**src/rtl/snoopy_bus_requester_if.sv**
```systemverilog
// Bus, arbiter, responder and cache-fill signals of the snoopy bus requester.
// The requester owns the master modport; the environment uses slave.
interface snoopy_bus_requester_if #(
    parameter int OFFSET_WIDTH = 4,
    parameter int INDEX_WIDTH  = 4,
    parameter int TAG_WIDTH    = 8,
    parameter int DATA_WIDTH   = 32,
    parameter int STATE_WIDTH  = 2
);
    localparam int AW = TAG_WIDTH + INDEX_WIDTH + OFFSET_WIDTH;

    logic                    missRequest;
    logic                    missExclusive;
    logic                    upgradeRequest;
    logic [AW-1:0]           requestAddress;
    logic [STATE_WIDTH-1:0]  newState;
    logic                    arbiterRequest;
    logic                    arbiterGrant;
    logic [1:0]              busCommand;
    logic [AW-1:0]           busAddress;
    logic                    readEnabled;
    logic                    functionComplete;
    logic [DATA_WIDTH-1:0]   busData;
    logic [INDEX_WIDTH-1:0]  cacheIndex;
    logic [OFFSET_WIDTH-1:0] cacheOffset;
    logic [TAG_WIDTH-1:0]    cacheTag;
    logic [DATA_WIDTH-1:0]   cacheDataOut;
    logic                    cacheWriteData;
    logic                    cacheWriteState;
    logic [STATE_WIDTH-1:0]  cacheStateOut;
    logic                    done;

    modport master (
        input  missRequest, missExclusive, upgradeRequest,
        input  requestAddress, newState,
        input  arbiterGrant, functionComplete, busData,
        output arbiterRequest, busCommand, busAddress, readEnabled,
        output cacheIndex, cacheOffset, cacheTag, cacheDataOut,
        output cacheWriteData, cacheWriteState, cacheStateOut, done
    );

    modport slave (
        output missRequest, missExclusive, upgradeRequest,
        output requestAddress, newState,
        output arbiterGrant, functionComplete, busData,
        input  arbiterRequest, busCommand, busAddress, readEnabled,
        input  cacheIndex, cacheOffset, cacheTag, cacheDataOut,
        input  cacheWriteData, cacheWriteState, cacheStateOut, done
    );
endinterface

```
**src/rtl/snoopy_bus_requester.sv**
```systemverilog
// Snoopy bus requester: block fills (BUS_READ / BUS_READ_EXCLUSIVE) and
// data-less BUS_INVALIDATE upgrades, then installs tag and coherence state.
module snoopy_bus_requester #(
    parameter int OFFSET_WIDTH = 4,
    parameter int INDEX_WIDTH  = 4,
    parameter int TAG_WIDTH    = 8,
    parameter int DATA_WIDTH   = 32,
    parameter int STATE_WIDTH  = 2
) (
    input logic clock,
    input logic reset,
    snoopy_bus_requester_if.master bus
);
    localparam int AW = TAG_WIDTH + INDEX_WIDTH + OFFSET_WIDTH;

    localparam logic [1:0] CMD_NONE = 2'd0;
    localparam logic [1:0] CMD_READ = 2'd1;
    localparam logic [1:0] CMD_RDX  = 2'd2;
    localparam logic [1:0] CMD_INV  = 2'd3;

    typedef enum logic [2:0] {
        IDLE, ARBITRATE, READ, ACK, INVALIDATE, DONE
    } state_t;

    state_t                  state, state_next;
    logic [TAG_WIDTH-1:0]    tag;
    logic [INDEX_WIDTH-1:0]  index;
    logic [STATE_WIDTH-1:0]  install;
    logic [1:0]              command;
    logic [OFFSET_WIDTH-1:0] word;
    logic                    inv_second;
    logic                    accept;
    logic                    active;
    logic                    unused_offset;

    // The block offset of the request address carries no meaning here.
    assign unused_offset = ^bus.requestAddress[OFFSET_WIDTH-1:0];

    assign accept = (state == IDLE) && (bus.missRequest || bus.upgradeRequest);
    assign active = (state != IDLE);

    always_ff @(posedge clock or posedge reset) begin
        if (reset) begin
            state      <= IDLE;
            tag        <= '0;
            index      <= '0;
            install    <= '0;
            command    <= CMD_NONE;
            word       <= '0;
            inv_second <= 1'b0;
        end else begin
            state      <= state_next;
            inv_second <= (state == INVALIDATE) && !inv_second;
            if (accept) begin
                tag     <= bus.requestAddress[AW-1 -: TAG_WIDTH];
                index   <= bus.requestAddress[OFFSET_WIDTH +: INDEX_WIDTH];
                install <= bus.newState;
                if (bus.missRequest)
                    command <= bus.missExclusive ? CMD_RDX : CMD_READ;
                else
                    command <= CMD_INV;
            end
            if (state == ACK)
                word <= word + 1'b1;
        end
    end

    always_comb begin
        state_next = state;
        unique case (state)
            IDLE:       if (accept) state_next = ARBITRATE;
            ARBITRATE:  if (bus.arbiterGrant)
                            state_next = (command == CMD_INV) ? INVALIDATE : READ;
            READ:       if (bus.functionComplete) state_next = ACK;
            ACK:        state_next = (word == '1) ? DONE : READ;
            INVALIDATE: if (inv_second) state_next = DONE;
            DONE:       state_next = IDLE;
            default:    state_next = IDLE;
        endcase
    end

    // Everything below decodes state; only the READ write strobe sees the ack.
    assign bus.arbiterRequest  = active;
    assign bus.busCommand      = active ? command : CMD_NONE;
    assign bus.busAddress      = active ? {tag, index, word} : '0;
    assign bus.readEnabled     = (state == READ);
    assign bus.cacheIndex      = active ? index : '0;
    assign bus.cacheTag        = active ? tag : '0;
    assign bus.cacheOffset     = word;
    assign bus.cacheWriteData  = (state == READ) && bus.functionComplete;
    assign bus.cacheDataOut    = bus.cacheWriteData ? bus.busData : '0;
    assign bus.cacheWriteState = (state == DONE);
    assign bus.cacheStateOut   = (state == DONE) ? install : '0;
    assign bus.done            = (state == DONE);
endmodule

```
**src/flat_wrapper.sv**
```systemverilog
// flat-port wrapper written by rule: the top's interface ports become plain ports
module snoopy_bus_requester_flat 
#(
    parameter int OFFSET_WIDTH = 4,
    parameter int INDEX_WIDTH  = 4,
    parameter int TAG_WIDTH    = 8,
    parameter int DATA_WIDTH   = 32,
    parameter int STATE_WIDTH  = 2
)
  (clock, reset, bus_missRequest, bus_missExclusive, bus_upgradeRequest, bus_requestAddress, bus_newState, bus_arbiterGrant, bus_functionComplete, bus_busData, bus_arbiterRequest, bus_busCommand, bus_busAddress, bus_readEnabled, bus_cacheIndex, bus_cacheOffset, bus_cacheTag, bus_cacheDataOut, bus_cacheWriteData, bus_cacheWriteState, bus_cacheStateOut, bus_done);
  snoopy_bus_requester_if #(.OFFSET_WIDTH(OFFSET_WIDTH), .INDEX_WIDTH(INDEX_WIDTH), .TAG_WIDTH(TAG_WIDTH), .DATA_WIDTH(DATA_WIDTH), .STATE_WIDTH(STATE_WIDTH)) bus_i ();
  input logic clock;
  input logic reset;
  input wire logic [$bits(bus_i.missRequest)-1:0] bus_missRequest;
  input wire logic [$bits(bus_i.missExclusive)-1:0] bus_missExclusive;
  input wire logic [$bits(bus_i.upgradeRequest)-1:0] bus_upgradeRequest;
  input wire logic [$bits(bus_i.requestAddress)-1:0] bus_requestAddress;
  input wire logic [$bits(bus_i.newState)-1:0] bus_newState;
  input wire logic [$bits(bus_i.arbiterGrant)-1:0] bus_arbiterGrant;
  input wire logic [$bits(bus_i.functionComplete)-1:0] bus_functionComplete;
  input wire logic [$bits(bus_i.busData)-1:0] bus_busData;
  output wire logic [$bits(bus_i.arbiterRequest)-1:0] bus_arbiterRequest;
  output wire logic [$bits(bus_i.busCommand)-1:0] bus_busCommand;
  output wire logic [$bits(bus_i.busAddress)-1:0] bus_busAddress;
  output wire logic [$bits(bus_i.readEnabled)-1:0] bus_readEnabled;
  output wire logic [$bits(bus_i.cacheIndex)-1:0] bus_cacheIndex;
  output wire logic [$bits(bus_i.cacheOffset)-1:0] bus_cacheOffset;
  output wire logic [$bits(bus_i.cacheTag)-1:0] bus_cacheTag;
  output wire logic [$bits(bus_i.cacheDataOut)-1:0] bus_cacheDataOut;
  output wire logic [$bits(bus_i.cacheWriteData)-1:0] bus_cacheWriteData;
  output wire logic [$bits(bus_i.cacheWriteState)-1:0] bus_cacheWriteState;
  output wire logic [$bits(bus_i.cacheStateOut)-1:0] bus_cacheStateOut;
  output wire logic [$bits(bus_i.done)-1:0] bus_done;
  assign bus_i.missRequest = bus_missRequest;
  assign bus_i.missExclusive = bus_missExclusive;
  assign bus_i.upgradeRequest = bus_upgradeRequest;
  assign bus_i.requestAddress = bus_requestAddress;
  assign bus_i.newState = bus_newState;
  assign bus_i.arbiterGrant = bus_arbiterGrant;
  assign bus_i.functionComplete = bus_functionComplete;
  assign bus_i.busData = bus_busData;
  assign bus_arbiterRequest = bus_i.arbiterRequest;
  assign bus_busCommand = bus_i.busCommand;
  assign bus_busAddress = bus_i.busAddress;
  assign bus_readEnabled = bus_i.readEnabled;
  assign bus_cacheIndex = bus_i.cacheIndex;
  assign bus_cacheOffset = bus_i.cacheOffset;
  assign bus_cacheTag = bus_i.cacheTag;
  assign bus_cacheDataOut = bus_i.cacheDataOut;
  assign bus_cacheWriteData = bus_i.cacheWriteData;
  assign bus_cacheWriteState = bus_i.cacheWriteState;
  assign bus_cacheStateOut = bus_i.cacheStateOut;
  assign bus_done = bus_i.done;
  snoopy_bus_requester #(.OFFSET_WIDTH(OFFSET_WIDTH), .INDEX_WIDTH(INDEX_WIDTH), .TAG_WIDTH(TAG_WIDTH), .DATA_WIDTH(DATA_WIDTH), .STATE_WIDTH(STATE_WIDTH)) u_core (.clock(clock), .reset(reset), .bus(bus_i));
endmodule
```
**config.mk**
```make
export PLATFORM = ihp-sg13g2
export DESIGN_NAME = snoopy_bus_requester_flat
export DESIGN_NICKNAME = d
export VERILOG_FILES = /design/src/rtl/snoopy_bus_requester_if.sv /design/src/rtl/snoopy_bus_requester.sv /design/src/flat_wrapper.sv
export SDC_FILE = /design/constraint.sdc
export NUM_CORES = 1
export LEC_CHECK = 0
export BUFFER_PORTS_ARGS = -buffer_cell sg13g2_buf_4
export CAP_MARGIN = 10
export CELL_PAD_IN_SITES_DETAIL_PLACEMENT = 2
export CELL_PAD_IN_SITES_GLOBAL_PLACEMENT = 2
export CORE_MARGIN = 24
export CORE_UTILIZATION = 23
export DETAILED_ROUTE_END_ITERATION = 8
export GPL_ROUTABILITY_DRIVEN = 1
export PLACE_DENSITY_LB_ADDON = 0.1
export SKIP_LAST_GASP = 1
export SYNTH_ARGS = -nofsm -noshare
export SYNTH_HDL_FRONTEND = slang
export SYNTH_SLANG_ARGS = --single-unit
```
**constraint.sdc**
```tcl
create_clock -name clock -period 1.3 [get_ports clock]
set_clock_uncertainty 0.05 [all_clocks]
set_input_delay 0.26 -clock clock [delete_from_list [all_inputs] [get_ports clock]]
set_output_delay 0.26 -clock clock [all_outputs]
set_load 0.005 [all_outputs]
```
==> results of run 1 <==
[Yosys cell counts]
master	instances	share of area [%]
sg13g2_dfrbpq_1	24	43
sg13g2_nor3_1	1	0.33
sg13g2_xnor2_1	3	1.6
sg13g2_buf_8	2	1.7
sg13g2_mux2_1	14	9.4
sg13g2_a21oi_1	3	1.0
sg13g2_xor2_1	1	0.54
sg13g2_and2_2	2	0.80
sg13g2_nor2_1	6	1.6
sg13g2_nand4_1	2	0.80
sg13g2_nor2b_1	21	7.0
sg13g2_and2_1	37	12
sg13g2_inv_1	7	1.4
sg13g2_nor3_2	1	0.60
sg13g2_nor2b_2	1	0.47
sg13g2_and4_1	1	0.54
sg13g2_nand3_1	3	1.0
sg13g2_nand2b_1	3	1.0
sg13g2_o21ai_1	7	2.3
sg13g2_a22oi_1	2	0.80
sg13g2_nand2_1	6	1.6
sg13g2_buf_1	15	4.0
sg13g2_buf_2	2	0.67
sg13g2_buf_16	3	5.0
[registers in the layout, summed over array words and instances, names as in the netlist]
| signal | flops |
|---|---|
| u_core.state | 3 |
| u_core.bus.cacheOffset | 4 |
| u_core.index | 4 |
| u_core.inv_second | 1 |
| u_core.command | 2 |
| u_core.install | 2 |
| u_core.tag | 8 |
[cell usage in the layout, fill, tap and decap left out, drive strengths merged, types with 3 or more instances in the layout]
cell and n:
dfrbpq 24, nor2b 22, xnor2 3, a21oi 3, nand2b 3, and2 39
buf 166, nand3 3, mux2 14, nor2 6, inv 7, nand2 6
o21ai 7
[cells by family (layout without fill, tap and decap cells)]
kind of cell / count (synthesis) / after routing / share of synthesized area [%]
buffers and inverters: 29 / 173 / 12.8
flip-flops: 24 / 24 / 43.3
AND/OR/NAND/NOR: 84 / 84 / 28.2
XOR/XNOR: 4 / 4 / 2.14
AO/OA/AOI/OAI: 12 / 12 / 4.14
multiplexers: 14 / 14 / 9.36
[final cells by class]
cell class | count | share of cell area, %
Timing Repair Buffer | 161 | 48.2
Sequential cell | 24 | 24.5
Inverter | 7 | 0.792
Multi-Input combinational cell | 114 | 25.0
Clock buffer | 5 | 1.51
[per-layer routing]
layer   wire, microns  vias to the layer above  share of wire [%]
Metal2           6110                      662                 61
Metal1              -                      827                  -
Metal4             56                        0               0.56
Metal3           3790                       13                 38
Metal5              0                        -                  0
[timing repair]
item	CTS	global route
gates resized for setup	14	18
endpoints found under the setup margin	57	80
setup buffers	9	6
pin swaps	13	11
[worst reg2reg max path, stage delays in order, from the launching register on]
cell and delay [ns]:
sg13g2_dfrbpq_2 0.21, sg13g2_buf_8 0.09, sg13g2_nor3_2 0.14, sg13g2_nor2b_1 0.19, sg13g2_buf_1 0.19, sg13g2_mux2_1 0.20
[stage by stage]
step	worst slack, ns	setup TNS, ns	area (sq um)	hold slack (ns)
final	-0.0776	-1.91	4810	0.163
after global routing	-0.163	-6.81	4810	0.158
after CTS	-0.102	-4.14	4660	0.152
after detailed placement	0.0378	0	4410	0.241
after global placement	0.0491	0	4410	0.247
after floorplan	0.0930	0	2710	0.230
[worst paths after layout]
| check | start | to | depth (start not counted) |
|---|---|---|---|
| setup reg to reg | u_core.state[2]$_DFFE_PP0P_ | u_core.tag[4]$_DFFE_PP0P_ | 5 |
| setup / recovery | u_core.state[1]$_DFFE_PP0P_ | bus_cacheDataOut[19] | 7 |
| hold / removal | bus_missExclusive | u_core.command[0]$_DFFE_PP0P_ | 2 |
| hold reg to reg | u_core.bus.cacheOffset[3]$_DFFE_PP0P_ | u_core.bus.cacheOffset[3]$_DFFE_PP0P_ | 1 |
| min in group asynchronous | reset | u_core.install[1]$_DFFE_PP0P_ | 2 |
| max in group asynchronous | reset | u_core.state[0]$_DFFE_PP0P_ | 3 |
[power groups by stage]
stage,clock (W),sequential [W],combinational (W)
final,0.000302,0.00164,0.00226
after global routing,0.000339,0.00168,0.00249
after CTS,0.000316,0.00164,0.00221
after detailed placement,0,0.00165,0.00212
after global placement,0,0.00164,0.00209
after floorplan,0,0.00162,0.00101
==> reports/qor.log, run 1 <==
[die] placeable core region 11500 sq um
[cts] Max Buffers Root-to-Sink 2
[cts] clk root buf sg13g2_buf_4
[detailed_routing] drt first-iter violations 55
[synthesis] Syn. warnings 1
[timing] final-report setup violation count 33
[timing] Final Hold Violating Endpoints 0
[die] Die X 157 microns
[global_route] vias in the first global route 1755
[power] combinational group share of total power 53.8%
[timing] fin crit share 106%
[worst_setup_path] CP Data Required Time 0.99 ns
[timing] unrepaired setup endpoints after global routing yes
[timing] Tmin final 1.38 ns
[global_route] pin count of the biggest net entering global routing 9
[final_layout] final std cells w/o fill 311
[power] leakage power total 457 nW
[detailed_routing] Avg WL per Cell 32.0 microns
[synthesis] post-synthesis register bit count 24
[cts] H-tree depth reported by CTS 2
[global_route] initial antenna violation count 0
[global_route] first-pass GRT wire length 14100 microns
[global_route] overflow left after global routing 0
[worst_setup_path] crit path max-delay cell type sg13g2_dfrbpq_1
[global_route] most utilized layer in the global route result Metal2
[die] total number of tap cells 0
[timing] final setup slack of the worst path -0.0776 ns
[final_layout] ratio of cells with drive above 1 in the final layout 49.2%
[worst_setup_path] maximum fanout encountered on the critical timing path 8
[detailed_routing] antenna-violating nets left 0
[timing] maximum frequency from static timing analysis 726 MHz
[worst_setup_path] Worst Setup Start Kind flop
[cts] Skew-Pair Late Insertion Delay 0.19 ns
[worst_setup_path] endpoint class of the critical path output pin
[timing] Worst Max-Slew Pin Slew 0.248 ns
[detailed_routing] via/cell ratio 4.83
[synthesis] synthesized area per cell 16.2 sq um
[final_layout] total number of nets in the final design 370
[run_status] result of the run finished, violations left
[detailed_routing] Via Count 1502
[cts] clock sink count 24
[final_layout] post-layout utilization of the core 41.9%
[cts] total of hold buffers inserted after clock tree synthesis 0
[power] portion of total power attributed to sequential cells 39.0%
[cts] TritonCTS clock tree built
[die] number of placed I/O pins 130
[final_layout] count of inserted antenna diode cells 0
[run] max_cap viols 0
[run_status] violated checks setup timing
[worst_setup_path] CP dominant cell by count sg13g2_and2_2
[placed_design] # port buffers 125
[die] effective utilization at floorplan 23.6%
[placed_design] cell count after placement 291
[synthesis] unique cell type count in the Yosys netlist 24
[synthesis] cell count after synthesis 167
[final_layout] multi-input gate area in the final layout 1200 sq um
[worst_setup_path] Crit path arrival time 1.07 ns
[worst_setup_path] Buf/Inv on CP 3
[detailed_routing] count of unresolved DRC violations after routing 0
[global_route] grt Metal3 use 7.57%
[final_layout] post-synthesis to final-layout area growth 77.5%
[worst_setup_path] Cell Chain, Critical Path nor2b_2 > and2_2 > and2_2 > buf_8 > buf_1 > and2_1 > buf_4
[cts] CTS clock-pin slew for the worst setup and hold paths 0.05 ns
[synthesis] Synth Net Count 224
[timing] Max Transition Viols Final 0
[final_layout] count of fill cells added during filler insertion 780
[power] power density over the cells 872 nW/um^2
[power] Clock power frac 7.2%
[power] maximum resistive drop on vdd 5.61 mV
[die] floorplan die area 24500 sq um
[die] die height 157 microns
[detailed_routing] routed wire length 9960 microns
[power] fraction of power spent switching nets 27.0%
[worst_setup_path] crit-path leading delay family simple AND/OR/NAND/NOR gates
[cts] total CTS buffers 5
[power] switching pwr 0.00113 W
[worst_setup_path] slowest cell delay on critical path 0.19 ns
[placed_design] HPWL after detailed placement 8680 microns
[timing] relative max-transition margin 90.1%
[timing] max-fanout violation count 0
[power] Internal Dissipation 0.00306 W
[detailed_routing] first-pass iteration count of the detailed router 5
[worst_setup_path] flop-to-flop setup slack 0.13 ns
[global_route] Metal2 layer usage reported by global route 15.0%
[synthesis] proportion of synthesized chip area in sequential cells 43.3%
[global_route] global router's overall resource usage 5.42%
[min_path] worst hold path class input port to flop
[synthesis] synthesized area 2710 sq um
[final_layout] sequential cell area 1180 sq um
[placed_design] final weighted congestion in routability-driven placement 0.571
[power] total power 0.00420 W
[worst_setup_path] Setup CP Type flop to output pin
[global_route] Metal4 Use GR 0%
[die] number of rows in the core area 28
No activity file was read; power rests on OpenSTA's default activity.
==> inputs of run 2 (changes only) <==
==> constraint.sdc (replaced) <==
create_clock -name clock -period 1.3 [get_ports clock]
set_clock_uncertainty 0.05 [all_clocks]
set_input_delay 0.195 -clock clock [delete_from_list [all_inputs] [get_ports clock]]
set_output_delay 0.195 -clock clock [all_outputs]
set_load 0.005 [all_outputs]
==> run 2 against run 1 <==
- total power fell by 3.2%
- highest routed layer unchanged
- critical path type unchanged
- maximum frequency is 5.1% higher
- setup slack improved by 0.067 ns
- via count is 3.4% lower
- the flow still finishes with violations (setup timing)
- non-clock buffer count is 8 lower
==> reports/qor.log, run 2 (synthesis gave the netlist of run 1 again) <==
[worst_setup_path] CP Data Required Time 1.05 ns
[worst_setup_path] Setup CP Type flop to output pin
[placed_design] # port buffers 125
[final_layout] total number of nets in the final design 362
[cts] TritonCTS clock tree built
[worst_setup_path] flop-to-flop setup slack 0.07 ns
[final_layout] post-synthesis to final-layout area growth 70.7%
[worst_setup_path] Reg2Reg Capture Point u_core.index[1]$_DFFE_PP0P_
[cts] total CTS buffers 5
[final_layout] final std cells w/o fill 303
[detailed_routing] Via Count 1451
[timing] Worst Max-Slew Pin Slew 0.221 ns
[die] placeable core region 11500 sq um
[power] Clock power frac 7.4%
[power] Internal Dissipation 0.00297 W
[detailed_routing] first-pass iteration count of the detailed router 4
[detailed_routing] routed wire length 9710 microns
[placed_design] HPWL after detailed placement 8620 microns
[global_route] overflow left after global routing 0
[worst_setup_path] start of the worst register-to-register path u_core.state[1]$_DFFE_PP0P_
[timing] Post-Route Hold Slack 0.0983 ns
[cts] clk root buf sg13g2_buf_4
[timing] Final Hold Violating Endpoints 0
[power] switching pwr 0.00109 W
[global_route] global router's overall resource usage 5.33%
[final_layout] ratio of cells with drive above 1 in the final layout 48.5%
[cts] H-tree depth reported by CTS 2
[timing] Tmin final 1.31 ns
[detailed_routing] antenna-violating nets left 0
[timing] unrepaired setup endpoints after global routing yes
[power] leakage power total 465 nW
[die] die height 157 microns
[final_layout] commonest cells after routing, fill and taps aside sg13g2_buf_4, sg13g2_and2_1, sg13g2_dfrbpq_1, sg13g2_nor2b_1, sg13g2_buf_1
[timing] final-report setup violation count 6
[final_layout] post-layout utilization of the core 40.3%
[timing] setup TNS after final layout -0.0496 ns
[cts] CTS clock-pin slew for the worst setup and hold paths 0.05 ns
[final_layout] most common cell after layout, fill and taps aside sg13g2_buf_4
[timing] fin crit share 101%
[timing] relative max-transition margin 91.2%
[detailed_routing] count of unresolved DRC violations after routing 0
[worst_setup_path] Cell Chain, Critical Path nor2b_2 > and2_2 > and2_2 > buf_8 > buf_2 > and2_1 > buf_4
[cts] total of hold buffers inserted after clock tree synthesis 0
[worst_setup_path] Buf/Inv on CP 3
[global_route] vias in the first global route 1696
[worst_setup_path] CP dominant cell by count sg13g2_and2_2
[die] number of rows in the core area 28
[worst_setup_path] maximum fanout encountered on the critical timing path 4
[die] floorplan die area 24500 sq um
[final_layout] flip-flop count of the largest register after layout 8
[timing] maximum frequency from static timing analysis 763 MHz
[worst_setup_path] crit path max-delay cell type sg13g2_dfrbpq_1
[run] max_cap viols 0
[timing] Max Transition Viols Final 0
[cts] Max Buffers Root-to-Sink 2
[min_path] Endpoint, Worst Hold u_core.command[0]$_DFFE_PP0P_
[min_path] HP Start bus_missExclusive
[run_status] violated checks setup timing
[power] fraction of power spent switching nets 26.8%
[global_route] pin count of the biggest net entering global routing 9
[power] portion of total power attributed to sequential cells 40.0%
[detailed_routing] drt first-iter violations 47
[global_route] first-pass GRT wire length 13900 microns
[power] combinational group share of total power 52.6%
[die] effective utilization at floorplan 23.6%
[run_status] result of the run finished, violations left
[worst_setup_path] slowest cell delay on critical path 0.18 ns
[detailed_routing] Avg WL per Cell 32.1 microns
[placed_design] cell count after placement 290
[power] power density over the cells 877 nW/um^2
[power] maximum resistive drop on vdd 6.81 mV
[cts] Skew-Pair Late Insertion Delay 0.19 ns
[global_route] initial antenna violation count 0
[placed_design] final weighted congestion in routability-driven placement 0.578
[min_path] worst hold path class input port to flop
[worst_setup_path] Worst Reg2Reg Path Length in Cells 6
[worst_setup_path] Crit path arrival time 1.07 ns
[timing] final setup slack of the worst path -0.0110 ns
[timing] max-fanout violation count 0
[final_layout] largest reg by FF count u_core.tag
[die] number of placed I/O pins 130
[die] total number of tap cells 0
[worst_setup_path] Worst Setup Start Kind flop
[final_layout] count of inserted antenna diode cells 0
[worst_setup_path] crit-path leading delay family simple AND/OR/NAND/NOR gates
[detailed_routing] via/cell ratio 4.79
[die] Die X 157 microns
[worst_setup_path] endpoint class of the critical path output pin
[min_path] Hold Crit Depth 2
[cts] clock sink count 24
## run 2: power by group through the flow
| stage | Combinational [W] | Clock (W) | Sequential [W] |
|---|---|---|---|
| after floorplan | 0.00101 | 0 | 0.00162 |
| after global placement | 0.00209 | 0 | 0.00164 |
| after detailed placement | 0.00211 | 0 | 0.00165 |
| after CTS | 0.00217 | 0.000319 | 0.00163 |
| after global routing | 0.00236 | 0.000343 | 0.00167 |
| final | 0.00214 | 0.000301 | 0.00163 |
## run 2: what timing repair did
item | CTS | global route
setup endpoints to repair | 46 | 53
gates cloned | 0 | 0
pin swaps | 7 | 8
gates resized for setup | 9 | 8
setup buffers | 5 | 3
## run 2: layout make-up
cell class / count / area [sq um]
repair buffers: 153 / 2150
inverters: 7 / 38.1
multi-input cells: 114 / 1190
fillers: 779 / 6850
flip-flops and latches: 24 / 1180
clock buffers: 5 / 72.6
## run 2: worst register-to-register path, stage delays in order, from the launching register on
cell and delay [ns]:
sg13g2_dfrbpq_1 0.18, sg13g2_buf_1 0.13, sg13g2_nor3_2 0.14, sg13g2_buf_1 0.10, sg13g2_nor2b_1 0.14, sg13g2_buf_1 0.19, sg13g2_mux2_1 0.20
## run 2: metal layers
| metal | wire length (microns) | GRT usage (%) |
|---|---|---|
| Metal4 | 65 | 0 |
| Metal2 | 5960 | 14.6 |
| Metal3 | 3690 | 7.54 |
| Metal5 | 0 | 0 |
## run 2: how the worst max path moves through the flow
stage | from | end | cells after the start | slack [ns]
after floorplan | u_core.state[1]$_DFFE_PP0P_ | bus_cacheDataOut[22] | 6 | 0.16
after global placement | u_core.state[1]$_DFFE_PP0P_ | bus_cacheDataOut[3] | 7 | 0.12
after detailed placement | u_core.state[1]$_DFFE_PP0P_ | bus_cacheDataOut[4] | 7 | 0.09
after CTS | u_core.state[1]$_DFFE_PP0P_ | bus_cacheDataOut[19] | 7 | -0.02
after global routing | u_core.state[1]$_DFFE_PP0P_ | bus_cacheDataOut[12] | 7 | -0.10
final | u_core.state[1]$_DFFE_PP0P_ | bus_cacheDataOut[12] | 7 | -0.01
## run 2: through the flow
stage	power (W)	worst slack, ns	area, sq um
after detailed placement	0.00376	0.0883	4390
after global placement	0.00373	0.123	4390
after floorplan	0.00262	0.158	2710
final	0.00406	-0.0110	4630
after global routing	0.00438	-0.103	4630
after CTS	0.00413	-0.0250	4550
==> inputs of run 3 (changes only) <==
--- a/constraint.sdc
+++ b/constraint.sdc
@@ -4,2 +4,2 @@
 set_output_delay 0.195 -clock clock [all_outputs]
-set_load 0.005 [all_outputs]
+set_load 0.01 [all_outputs]
==> run 3 against run 2 <==
- final cell count shrank 0.33%
- setup slack lost 0.023 ns
- critical endpoint is now bus_cacheDataOut[21]
- clock power shrank 4%
- wire length grew 0.34%
- design area grew 3.1%
- worst hold slack is essentially flat
- total power grew 4.4%
- combinational power grew 7%
- non-clock buffer count shrank 1
- largest power group unchanged
- the flow still finishes with violations (setup timing)
- flip-flop and latch count is the same
- first-iteration DRC count grew 30%
- sequential power is essentially flat
==> reports/qor.log, run 3 (synthesis gave the netlist of run 1 again) <==
[run_status] result of the run finished, violations left
[run_status] violated checks setup timing
[power] Clock power frac 6.8%
[worst_setup_path] Crit path arrival time 1.09 ns
[timing] relative max-transition margin 91.8%
[power] power density over the cells 889 nW/um^2
[timing] Max Transition Viols Final 0
[die] number of placed I/O pins 130
[cts] H-tree depth reported by CTS 2
[final_layout] multi-input gate area in the final layout 1200 sq um
[power] Internal Dissipation 0.00301 W
[placed_design] HPWL after detailed placement 8620 microns
[worst_setup_path] Worst Setup Start Kind flop
[run] max_cap viols 0
[timing] fin crit share 103%
[power] total power 0.00424 W
[timing] unrepaired setup endpoints after global routing yes
[cts] Skew-Pair Late Insertion Delay 0.19 ns
[detailed_routing] count of unresolved DRC violations after routing 0
[final_layout] count of fill cells added during filler insertion 779
[detailed_routing] antenna-violating nets left 0
[global_route] first-pass GRT wire length 13700 microns
[final_layout] commonest cells after routing, fill and taps aside sg13g2_buf_4, sg13g2_and2_1, sg13g2_buf_8, sg13g2_dfrbpq_1, sg13g2_nor2b_1
[detailed_routing] drt first-iter violations 61
[detailed_routing] via/cell ratio 4.80
[power] portion of total power attributed to sequential cells 38.9%
[placed_design] # port buffers 125
[cts] total CTS buffers 5
[timing] Tmin final 1.33 ns
[final_layout] most common cell after layout, fill and taps aside sg13g2_buf_4
[worst_setup_path] Setup CP Type flop to output pin
[final_layout] post-layout utilization of the core 41.6%
[global_route] overflow left after global routing 0
[worst_setup_path] maximum fanout encountered on the critical timing path 8
[final_layout] total number of nets in the final design 361
[power] switching pwr 0.00123 W
[cts] clock sink count 24
[timing] setup TNS after final layout -0.800 ns
[cts] CTS clock-pin slew for the worst setup and hold paths 0.05 ns
[worst_setup_path] CP Data Required Time 1.05 ns
[detailed_routing] first-pass iteration count of the detailed router 3
[global_route] vias in the first global route 1665
[power] combinational group share of total power 54.3%
[final_layout] largest reg by FF count u_core.tag
[final_layout] post-synthesis to final-layout area growth 75.9%
[die] floorplan die area 24500 sq um
[cts] TritonCTS clock tree built
[timing] Worst Max-Slew Pin Slew 0.206 ns
[worst_setup_path] endpoint class of the critical path output pin
[final_layout] count of inserted antenna diode cells 0
[die] Die X 157 microns
[power] maximum resistive drop on vdd 9.58 mV
[cts] Max Buffers Root-to-Sink 2
[global_route] global router's overall resource usage 5.33%
[die] effective utilization at floorplan 23.6%
[timing] final-report setup violation count 32
[detailed_routing] Via Count 1451
[die] placeable core region 11500 sq um
[die] number of rows in the core area 28
[placed_design] worst slack at placement 0.0330 ns
[detailed_routing] routed wire length 9750 microns
[placed_design] final weighted congestion in routability-driven placement 0.571
[power] leakage power total 460 nW
[final_layout] sequential cell area 1180 sq um
[final_layout] ratio of cells with drive above 1 in the final layout 50.3%
[global_route] pin count of the biggest net entering global routing 9
[detailed_routing] Avg WL per Cell 32.3 microns
[timing] maximum frequency from static timing analysis 749 MHz
[timing] final setup slack of the worst path -0.0345 ns
[min_path] worst hold path class input port to flop
[timing] max-fanout violation count 0
[power] fraction of power spent switching nets 29.0%
[global_route] initial antenna violation count 0
[cts] clk root buf sg13g2_buf_4
[die] die height 157 microns
[die] total number of tap cells 0
[final_layout] flip-flop count of the largest register after layout 8
[timing] Final Hold Violating Endpoints 0
run 3: cell types whose count changed in the layout (fill, tap and decap cells not counted), moves of 2 or more:
cell             before  now
sg13g2_buf_4        124  110
sg13g2_buf_8         10   25
sg13g2_and2_2         3    6
sg13g2_dfrbpq_2       0    2
sg13g2_and2_1        36   33
sg13g2_dfrbpq_1      24   22
run 3: power by group through the flow:
| stage | Sequential (W) | Clock, W | Combinational, W |
|---|---|---|---|
| after floorplan | 0.00163 | 0 | 0.00113 |
| after global placement | 0.00166 | 0 | 0.00221 |
| after detailed placement | 0.00166 | 0 | 0.00222 |
| after CTS | 0.00166 | 0.000304 | 0.00228 |
| after global routing | 0.00169 | 0.000328 | 0.00252 |
| final | 0.00165 | 0.000290 | 0.00230 |
run 3: layout make-up:
class	count	share of cell area, %
Clock buffer	5	1.52
Sequential cell	24	24.7
Timing Repair Buffer	152	47.9
Multi-Input combinational cell	114	25.1
Inverter	7	0.837
run 3: path summary, 6_finish.rpt:
check                                                 startpoint                                    end  slack (ns)  cells past startpoint
min in group asynchronous                                  reset          u_core.command[0]$_DFFE_PP0P_        0.28                      2
min reg2reg                u_core.bus.cacheOffset[3]$_DFFE_PP0P_  u_core.bus.cacheOffset[3]$_DFFE_PP0P_        0.26                      1
min                                            bus_missExclusive          u_core.command[0]$_DFFE_PP0P_         0.1                      2
max                                  u_core.state[1]$_DFFE_PP0P_                   bus_cacheDataOut[21]       -0.03                      6
max in group asynchronous                                  reset  u_core.bus.cacheOffset[3]$_DFFE_PP0P_        0.65                      3
max reg2reg                          u_core.state[1]$_DFFE_PP0P_            u_core.index[3]$_DFFE_PP0P_        0.09                      5
run 3: repair_timing:
| action | CTS | global route |
|---|---|---|
| resized for setup | 17 | 26 |
| hold buffers | 0 | 0 |
| gates cloned | 0 | 0 |
| pin swaps | 4 | 21 |
| endpoints found under the setup margin | 34 | 59 |
| setup buffers | 3 | 5 |
run 3: stage by stage:
stage	instances	cell area, sq um	hold slack [ns]
5_1_grt	302	4770	0.0938
3_5_place_dp	291	4380	0.255
3_3_place_gp	291	4380	0.257
2_1_floorplan	167	2710	0.217
4_1_cts	299	4570	0.0901
6_report	302	4770	0.0988
run 3: metal layers:
metal   track usage (%)  wire, microns
Metal5                0              0
Metal4                0              0
Metal3             7.49           3700
Metal2             14.6           6040
run 3: worst max-delay path, stage by stage, from the launching register on:
cell,delay [ns]
sg13g2_dfrbpq_2,0.19
sg13g2_nor2b_2,0.10
sg13g2_and2_2,0.11
sg13g2_and2_2,0.19
sg13g2_buf_8,0.12
sg13g2_and2_1,0.11
sg13g2_buf_8,0.08
